### config.mk
export PLATFORM = ihp-sg13g2
export DESIGN_NAME = fdas_calbus_router
export DESIGN_NICKNAME = d
export VERILOG_FILES = /design/src/rtl/fdas_calbus_pkg.sv /design/src/rtl/fdas_calbus_lat_cnt.sv /design/src/rtl/fdas_calbus_router.sv
export SDC_FILE = /design/constraint.sdc
export NUM_CORES = 1
export LEC_CHECK = 0
export ABC_AREA = 1
export BUFFER_PORTS_ARGS = -buffer_cell sg13g2_buf_2
export CORE_ASPECT_RATIO = 0.75
export CORE_UTILIZATION = 51
export CTS_CLUSTER_DIAMETER = 100
export DETAILED_ROUTE_END_ITERATION = 6
export PLACE_DENSITY_LB_ADDON = 0.2
export SLEW_MARGIN = 10
export SYNTH_ARGS = -nofsm -noshare
export SYNTH_HDL_FRONTEND = slang
export SYNTH_HIERARCHICAL = 1
export SYNTH_SLANG_ARGS = --single-unit
### constraint.sdc
create_clock -name calbus_clk -period 1.3 [get_ports calbus_clk]
set_input_delay 0.26 -clock calbus_clk [delete_from_list [all_inputs] [get_ports calbus_clk]]
set_output_delay 0.26 -clock calbus_clk [all_outputs]
set_load 0.05 [all_outputs]
### src/rtl/fdas_calbus_pkg.sv
// Shared types and constants for the FDAS calibration bus router.
// Broadcast support is enabled by defining FDAS_CALBUS_BCAST_EN.
package fdas_calbus_pkg;

    typedef enum logic [1:0] {
        ST_IDLE    = 2'd0,
        ST_WR      = 2'd1,
        ST_RD_WAIT = 2'd2,
        ST_RESP    = 2'd3
    } state_t;

    localparam logic [1:0]  RESP_OKAY   = 2'b00;
    localparam logic [1:0]  RESP_SLVERR = 2'b10;
    localparam logic [31:0] ERR_DATA    = 32'hDEADBEEF;

    function automatic logic [7:0] sat_inc8(input logic [7:0] v);
        return (v == 8'hFF) ? v : v + 8'd1;
    endfunction

endpackage

### src/rtl/fdas_calbus_lat_cnt.sv
// Read-latency counter: load LAT on a read strobe, count down, and flag done
// in the cycle the read data is due on the calibration bus.
module fdas_calbus_lat_cnt #(
    parameter int LAT = 2
) (
    input  logic clk,
    input  logic rst_n,
    input  logic load,
    output logic done
);

    logic [3:0] cnt;
    logic       busy;

    always_ff @(posedge clk or negedge rst_n) begin
        if (!rst_n) begin
            cnt  <= 4'd0;
            busy <= 1'b0;
        end else if (load) begin
            cnt  <= 4'(LAT);
            busy <= 1'b1;
        end else if (busy) begin
            if (cnt == 4'd0) begin
                busy <= 1'b0;
            end else begin
                cnt <= cnt - 4'd1;
            end
        end
    end

    assign done = busy && (cnt == 4'd0);

endmodule

### src/rtl/fdas_calbus_router.sv
// Routes host (Avalon-MM style) accesses to one of NUM_CH EMIF calibration buses.
// Define FDAS_CALBUS_BCAST_EN to let writes with the broadcast bit hit all channels.
module fdas_calbus_router
    import fdas_calbus_pkg::*;
#(
    parameter  int NUM_CH = 2,
    parameter  int ADDR_W = 20,
    parameter  int DATA_W = 32,
    parameter  int RD_LAT = 2,
    localparam int CH_W   = (NUM_CH <= 1) ? 1 : $clog2(NUM_CH),
    localparam int HA_W   = 1 + CH_W + ADDR_W
) (
    input  logic                     calbus_clk,
    input  logic                     calbus_rst_n,
    input  logic [HA_W-1:0]          av_address,
    input  logic                     av_read,
    input  logic                     av_write,
    input  logic [DATA_W-1:0]        av_writedata,
    output logic [DATA_W-1:0]        av_readdata,
    output logic                     av_readdatavalid,
    output logic                     av_waitrequest,
    output logic [1:0]               av_response,
    output logic [NUM_CH-1:0]        calbus_read,
    output logic [NUM_CH-1:0]        calbus_write,
    output logic [NUM_CH*ADDR_W-1:0] calbus_address,
    output logic [NUM_CH*DATA_W-1:0] calbus_wdata,
    input  logic [NUM_CH*DATA_W-1:0] calbus_rdata,
    output logic [7:0]               err_cnt,
    output logic [1:0]               fsm_state
);

    localparam logic [DATA_W-1:0] ERR_WORD = DATA_W'(ERR_DATA);

    state_t state, state_nxt;
    logic   rst_done;
    logic   lat_done;

    logic              bcast;
    logic [CH_W-1:0]   ch;
    logic [ADDR_W-1:0] addr;
    logic              ch_ok, wr_ok, rd_ok;
    logic              accept_wr, accept_rd;
    logic [NUM_CH-1:0] sel_mask, wr_mask, acc_mask;

    logic [NUM_CH-1:0] wr_stb_q, rd_stb_q;
    logic [ADDR_W-1:0] addr_q  [NUM_CH];
    logic [DATA_W-1:0] wdata_q [NUM_CH];
    logic [CH_W-1:0]   rd_ch_q;
    logic              rd_err_q;
    logic [DATA_W-1:0] rd_data_q, rdata_sel;
    logic [1:0]        resp_q;
    logic [7:0]        err_q;

    assign bcast = av_address[HA_W-1];
    assign ch    = av_address[ADDR_W +: CH_W];
    assign addr  = av_address[ADDR_W-1:0];

    // Requests are only taken once the post-reset settle cycle has passed.
    assign accept_wr = (state == ST_IDLE) && rst_done && av_write;
    assign accept_rd = (state == ST_IDLE) && rst_done && av_read && !av_write;

    always_comb begin
        sel_mask = '0;
        for (int c = 0; c < NUM_CH; c++) begin
            sel_mask[c] = (int'(ch) == c);
        end
        ch_ok = (int'(ch) < NUM_CH);
        rd_ok = !bcast && ch_ok;
`ifdef FDAS_CALBUS_BCAST_EN
        wr_ok   = bcast || ch_ok;
        wr_mask = bcast ? {NUM_CH{1'b1}} : sel_mask;
`else
        wr_ok   = !bcast && ch_ok;
        wr_mask = sel_mask;
`endif
        acc_mask = '0;
        if (accept_wr && wr_ok) begin
            acc_mask = wr_mask;
        end else if (accept_rd && rd_ok) begin
            acc_mask = sel_mask;
        end
    end

    always_comb begin
        state_nxt = state;
        case (state)
            ST_IDLE: begin
                if (accept_wr) begin
                    state_nxt = ST_WR;
                end else if (accept_rd) begin
                    state_nxt = ST_RD_WAIT;
                end
            end
            ST_WR:      state_nxt = ST_IDLE;
            ST_RD_WAIT: if (lat_done) state_nxt = ST_RESP;
            ST_RESP:    state_nxt = ST_IDLE;
            default:    state_nxt = ST_IDLE;
        endcase
    end

    always_ff @(posedge calbus_clk or negedge calbus_rst_n) begin
        if (!calbus_rst_n) begin
            state    <= ST_IDLE;
            rst_done <= 1'b0;
        end else begin
            state    <= state_nxt;
            rst_done <= 1'b1;
        end
    end

    fdas_calbus_lat_cnt #(
        .LAT (RD_LAT)
    ) u_lat_cnt (
        .clk   (calbus_clk),
        .rst_n (calbus_rst_n),
        .load  (accept_rd),
        .done  (lat_done)
    );

    always_comb begin
        rdata_sel = '0;
        for (int c = 0; c < NUM_CH; c++) begin
            if (int'(rd_ch_q) == c) begin
                rdata_sel = calbus_rdata[c*DATA_W +: DATA_W];
            end
        end
    end

    always_ff @(posedge calbus_clk or negedge calbus_rst_n) begin
        if (!calbus_rst_n) begin
            wr_stb_q  <= '0;
            rd_stb_q  <= '0;
            rd_ch_q   <= '0;
            rd_err_q  <= 1'b0;
            rd_data_q <= '0;
            resp_q    <= RESP_OKAY;
            err_q     <= 8'd0;
            for (int c = 0; c < NUM_CH; c++) begin
                addr_q[c]  <= '0;
                wdata_q[c] <= '0;
            end
        end else begin
            wr_stb_q <= (accept_wr && wr_ok) ? wr_mask : '0;
            rd_stb_q <= (accept_rd && rd_ok) ? sel_mask : '0;
            for (int c = 0; c < NUM_CH; c++) begin
                if (acc_mask[c]) begin
                    addr_q[c] <= addr;
                    if (accept_wr) begin
                        wdata_q[c] <= av_writedata;
                    end
                end
            end
            if (accept_rd) begin
                rd_ch_q  <= ch;
                rd_err_q <= !rd_ok;
            end
            // Capture in the cycle the calbus data is due, i.e. RD_LAT after the strobe.
            if ((state == ST_RD_WAIT) && lat_done) begin
                rd_data_q <= rd_err_q ? ERR_WORD : rdata_sel;
                resp_q    <= rd_err_q ? RESP_SLVERR : RESP_OKAY;
            end
            if ((accept_wr && !wr_ok) || (accept_rd && !rd_ok)) begin
                err_q <= sat_inc8(err_q);
            end
        end
    end

    always_comb begin
        calbus_address = '0;
        calbus_wdata   = '0;
        for (int c = 0; c < NUM_CH; c++) begin
            calbus_address[c*ADDR_W +: ADDR_W] = addr_q[c];
            calbus_wdata[c*DATA_W +: DATA_W]   = wdata_q[c];
        end
    end

    assign av_waitrequest   = !((state == ST_IDLE) && rst_done);
    assign av_readdatavalid = (state == ST_RESP);
    assign av_readdata      = (state == ST_RESP) ? rd_data_q : '0;
    assign av_response      = (state == ST_RESP) ? resp_q : RESP_OKAY;
    assign calbus_write     = wr_stb_q;
    assign calbus_read      = rd_stb_q;
    assign err_cnt          = err_q;
    assign fsm_state        = state;

endmodule

==> results.cfg, run 1 <==
[worst_setup_path]
worst_setup_path_start_kind = flop
arrival_ns = 1.07
worstSetupPathType = flop to output port
endpoint_kind = output port
cp_max_fo = 8
reg2reg_depth = 10
cp.required_ns = 1.04

[outcome]
status = complete, but fails checks
violations = fanout limit, setup timing

[synthesis]
yosysTopAreaCellShare_pct = 58.29
synth_seq_cells = 159
syn_inst = 772
synthTopCellsByArea = dfrbpq_1 (58%), nand2_1 (9.2%), o21ai_1 (7.5%)
yosysTopAreaCell = dfrbpq_1
syn_area_per_cell_um2 = 17.31
syn-cell-area_um2 = 13360
ys_seq_area_share_pct = 58.29
yosysMostFrequentCell = nand2_1
synth_nets = 894
yosysWarnings = 4
yosys.cell_types.count = 28
synth-main-ff-cell = dfrbpq_1
synth_common_cells = nand2_1 (169), dfrbpq_1 (159), o21ai_1 (110)

[final_layout]
fin_util_pct = 71.94
area_growth_pct = 36.43
multi_input_area_um2 = 4164
instances_no_fill = 1172
stdcell_area_um2 = 18230
regArea_um2 = 7793
drive_above_1_share_pct = 36.43
n_fill_cell = 1123
fin_nets = 1295
n_antenna_cell = 0

[route]
drt_iter0_markers = 265
vias_per_cell = 5.444
drt-total-wl_um = 30850
vias = 6380
top_layer = Metal5
drc_errors = 0
routedLengthmetal2_um = 16450
dr.pass1.iters = 4
ant_nets = 0
metal4_wirelength_um = 509
metal3WireLength_um = 13850
wl_per_cell_um = 26.32

[run]
maxCapViolations = 0

[clocking]
clock_sinks = 159
clk_pin_slew_worst_paths_ns = 0.03
postCtsHoldBufs = 0
cts_root_buf = buf_8
htree_num_levels = 5
cts_tree = built
cts-buffers-inserted = 49
insertion_delay_ns = 0.37
clk_path_buf_depth = 3

[floorplan]
core_area_um2 = 25340
dieArea_um2 = 38880
start_util_pct = 52.73
die_h_um = 175.2
die_w_um = 221.9
placement_rows = 36
ioPinCount = 276
tap_cells = 0

[power]
swShare_pct = 28.92
power.switching_w = 0.005907
pwr-share-seq_pct = 45.7
power.density_nw_per_um2 = 1120
peakVddDrop_mv = 14.50
leakage_nw = 612.4
pwr-share-clk_pct = 25.7
comb_power_share_pct = 28.6
internal_power_w = 0.01451
power.total_w = 0.02042

[global_route]
grtUsageTotal_pct = 10.21
grt_pass1_vias = 6659
grt_start_max_net_pins = 17
grt_pass1_wl_um = 45840
antenna_found_initial = 0
grt_overflow_total = 0

[sta]
rsz0062_at_grt = yes
slew_violations = 0
clock_skew_ns = 0.01013
fmax_mhz = 752.2
max-slew-margin-rel_pct = 88.70
setup_viol = 13
tightestPinTransition_ns = 0.2833
fin_crit_ns = 1.329
drv_fanout = 1
hold_viol = 0
worst_slack_ns = -0.02937
period_share_pct = 102.3

[placed_design]
pre_cts_slack_ns = 0.03640
place_hpwl_um = 24160
place.gp.congestion = 0.5667
io_buffer_count = 274
place_inst = 1106
placed_area_um2 = 15840

[worst_hold_path]
hold_depth = 3
min_path_type = primary input to flop
==> final cells by class <==
class	count	share of cell area, %
clock buffer	49	8.250
tie	2	0.07962
sequential	159	42.74
inverter	88	2.677
clock inverter	1	0.02986
multi-input combinational	472	22.84
timing repair buffer	401	23.38
==> worst max-delay path, stage by stage (launching register included) <==
cell and delay, ns:
dfrbpq_2 0.19, buf_8 0.07, nand2_2 0.05, buf_8 0.10, buf_4 0.10, nor2_2 0.08, buf_8 0.10
==> stage by stage <==
step | hold slack, ns | TNS (ns)
after floorplan | 0.2657 | -0.6358
after global placement | 0.2768 | 0
after detailed placement | 0.2809 | 0
after CTS | 0.03914 | -0.3674
after global routing | 0.03152 | -1.950
final | 0.06315 | -0.1290
==> worst paths after layout <==
check / start / end / slack (ns)
worst max-delay path: fsm_state[1] / av_readdata[24] / -0.03
worst min-delay path: av_address[14] / calbus_address[14] / 0.06
worst max register to register: fsm_state[1] / calbus_address[30] / 0.08
worst min register to register: calbus_wdata[1] / calbus_wdata[1] / 0.29
max in group asynchronous: calbus_rst_n / rd_data_q[4] / 0.67
min in group asynchronous: calbus_rst_n / err_cnt[6] / 0.27
==> power groups by stage <==
stage / registers, W / clock network (W) / logic (W)
floorplan: 0.0109 / 0 / 0.00185
global placement: 0.00936 / 0 / 0.00514
detailed placement: 0.00937 / 0 / 0.00520
CTS: 0.00934 / 0.00530 / 0.00575
global route: 0.00944 / 0.00552 / 0.00619
finish: 0.00933 / 0.00525 / 0.00584
==> state kept, by name (all words and copies together), names as in the netlist <==
register        count
fsm_state           2
calbus_address     40
rd_ch_q             1
rd_err_q            1
u_lat_cnt/cnt       4
rst_done            1
calbus_read         2
u_lat_cnt/busy      1
rd_data_q          32
resp_q              1
err_cnt             8
calbus_wdata       64
calbus_write        2
==> routing by layer <==
metal	global-route usage, %	up-vias
Metal4	0	5
Metal2	24.62	2895
Metal3	16.89	102
Metal1	-	3378
Metal5	0	-
==> cells in the final DEF (no fill, tap or decap), types with 2 or more instances in the layout <==
master | Yosys | final
nand2b_1 | 35 | 35
nor2_2 | 7 | 37
buf_2 | 7 | 256
dfrbpq_1 | 159 | 157
a22oi_1 | 24 | 24
nand3b_1 | 2 | 2
inv_2 | 1 | 2
dfrbpq_2 | 0 | 2
buf_1 | 11 | 85
o21ai_1 | 110 | 110
buf_16 | 10 | 18
a21oi_1 | 5 | 5
buf_8 | 10 | 76
nand2_2 | 11 | 12
nor2b_2 | 2 | 2
nand2b_2 | 5 | 5
buf_4 | 13 | 15
inv_1 | 86 | 86
nand3_1 | 53 | 53
nand4_1 | 2 | 2
xor2_1 | 3 | 3
nand2_1 | 169 | 168
nor2_1 | 41 | 11
==> cell families after synthesis <==
group           synth area share, %
compound gates                9.756
xor+xnor                     0.4345
buf+inv                       11.28
flops                         58.29
other cells                  0.1086
simple gates                  20.12
==> timing repair <==
action                     in CTS  in global routing
setup buffers                   2                 14
gates resized for setup       106                 22
setup endpoints to repair      34                114
pin swaps                       1                 11
No activity file was read; power rests on OpenSTA's default activity.
==> run 2: changes to the inputs <==
--- a/config.mk
+++ b/config.mk
@@ -8,7 +8,8 @@
 export ABC_AREA = 1
 export BUFFER_PORTS_ARGS = -buffer_cell sg13g2_buf_2
 export CORE_ASPECT_RATIO = 0.75
-export CORE_UTILIZATION = 51
+export CORE_UTILIZATION = 25
+export CTS_BUF_LIST = sg13g2_buf_16
 export CTS_CLUSTER_DIAMETER = 100
 export DETAILED_ROUTE_END_ITERATION = 6
 export PLACE_DENSITY_LB_ADDON = 0.2
==> run 2 against run 1 <==
Effect of this change:
- the run ends with fanout limit unresolved
- critical path depth unchanged
- via count down 2.2%
- die area rose by 83%
- largest power group unchanged
- combinational power hardly changed
- fmax is 5.4% higher
- setup slack improved by 0.068 ns
- global-route usage shrank 4.2 points
- cell count shrank 0.51%
- hold slack better by 0.083 ns
==> results.cfg, run 2 (synthesis results as in run 1) <==
[worst_setup_path]
cp_max_fo = 8
worst_setup_path_start_kind = flop
arrival_ns = 1.00
cp.required_ns = 1.04
endpoint_kind = output port
worstSetupPathType = flop to output port
slowest_delay_ns = 0.21
crit_path_top_delay_cell = dfrbpq_2
cp_cell_sequence = buf_8, nand2_2, buf_8, buf_8, nor2_2, buf_8
crit_path_frequent_cell = buf_8

[power]
power.density_nw_per_um2 = 1188
peakVddDrop_mv = 26.31
leakage_nw = 2248
power.total_w = 0.02259

[sta]
finalSetupTns_ns = 0
fin_crit_ns = 1.261
hold_ws_ns = 0.1459
drv_fanout = 1
period_share_pct = 97.02
tightestPinTransition_ns = 0.2468
slew_violations = 0
rsz0062_at_grt = yes
setup_viol = 0
max-slew-margin-rel_pct = 90.16
clock_skew_ns = 0.004080
fmax_mhz = 792.9
hold_viol = 0

[final_layout]
n_antenna_cell = 0
fin_nets = 1289
final_common_cell = buf_2
most-common-layout-cells = buf_2 (262), nand2_1 (168), dfrbpq_1 (157), o21ai_1 (110), inv_1 (87)
stdcell_area_um2 = 19010
drive_above_1_share_pct = 37.74
largest_reg_flops = 64
fin_util_pct = 36.30
area_growth_pct = 42.25

[global_route]
antenna_found_initial = 0
grt_overflow_total = 0
grt_pass1_vias = 7000
grt_start_max_net_pins = 17
grtUsageTotal_pct = 6.030
grt_pass1_wl_um = 48960

[outcome]
violations = fanout limit
status = complete, but fails checks

[route]
wl_per_cell_um = 28.46
ant_nets = 0
vias_per_cell = 5.352
vias = 6240
dr.pass1.iters = 4
drt-total-wl_um = 33190
drt_iter0_markers = 218
drc_errors = 0

[floorplan]
core_area_um2 = 52360
dieArea_um2 = 71030
placement_rows = 52
ioPinCount = 276
die_w_um = 302.0
tap_cells = 0
start_util_pct = 25.52
die_h_um = 235.2

[clocking]
clock_sinks = 159
cts_root_buf = buf_16
insertion_delay_ns = 0.29
clk_pin_slew_worst_paths_ns = 0.02
cts-buffers-inserted = 49
postCtsHoldBufs = 0
clk_path_buf_depth = 3
htree_num_levels = 5
cts_tree = built

[placed_design]
place_hpwl_um = 26680
place.gp.congestion = 0.5549
io_buffer_count = 274
placed_area_um2 = 15980

[worst_hold_path]
min_path_type = primary input to flop

[run]
maxCapViolations = 0
==> run 2: cell types whose count changed in the layout (fill, tap and decap cells not counted) <==
cell	before	now
inv_2	2	1
buf_1	85	65
buf_2	256	262
buf_8	76	47
inv_1	86	87
buf_16	18	51
buf_4	15	19
==> run 2: final timing paths <==
check / from / end / slack, ns / cells after the start
max reg2reg: fsm_state[0] / calbus_wdata[19] / 0.10 / 8
min: av_address[3] / calbus_address[23] / 0.15 / 3
max: fsm_state[0] / av_readdata[9] / 0.04 / 6
min in group asynchronous: calbus_rst_n / calbus_wdata[39] / 0.20 / 1
max in group asynchronous: calbus_rst_n / calbus_address[27] / 0.63 / 3
min reg2reg: calbus_wdata[41] / calbus_wdata[41] / 0.28 / 2
==> run 2: cell type report <==
class / instances / area, µm²
sequential: 159 / 7793
inverter: 88 / 486.3
fill: 3335 / 33350
clock buffer: 49 / 2223
clock inverter: 1 / 5.443
tie: 2 / 14.52
multi-input combinational: 472 / 4164
timing repair buffer: 395 / 4324
==> run 2: timing repair <==
action	4_1_cts	5_1_grt
gates cloned	0	0
pin swaps	1	4
resized for setup	111	11
setup buffers	4	4
endpoints found under the setup margin	34	70
==> run 2: per-stage QoR <==
stage               cells  setup slack (ns)
detailed placement   1108           0.01371
floorplan             772          -0.02196
CTS                  1162         0.0008572
global placement     1108           0.05656
global route         1166          -0.04348
finish               1166           0.03877
==> run 2: layer usage <==
layer	part of all wire (%)	routed length [µm]	track usage, %	vias up
Metal1	-	-	-	3371
Metal4	0.60	200	0.04813	0
Metal5	0	0	0	-
Metal2	48	15790	12.34	2840
Metal3	52	17200	11.71	29
==> run 2: power breakdown <==
part | internal, W | total, W | switching, W
sequential | 0.00883 | 0.00933 | 0.000506
combinational | 0.00205 | 0.00582 | 0.00377
clock | 0.00545 | 0.00743 | 0.00198
total | 0.0163 | 0.0226 | 0.00625
==> run 2: critical path, delay by kind of cell (launching register included) <==
family,cells,cell delay (ns)
flip-flops,1,0.21
AND/OR/NAND/NOR,2,0.13
buffers and inverters,4,0.37
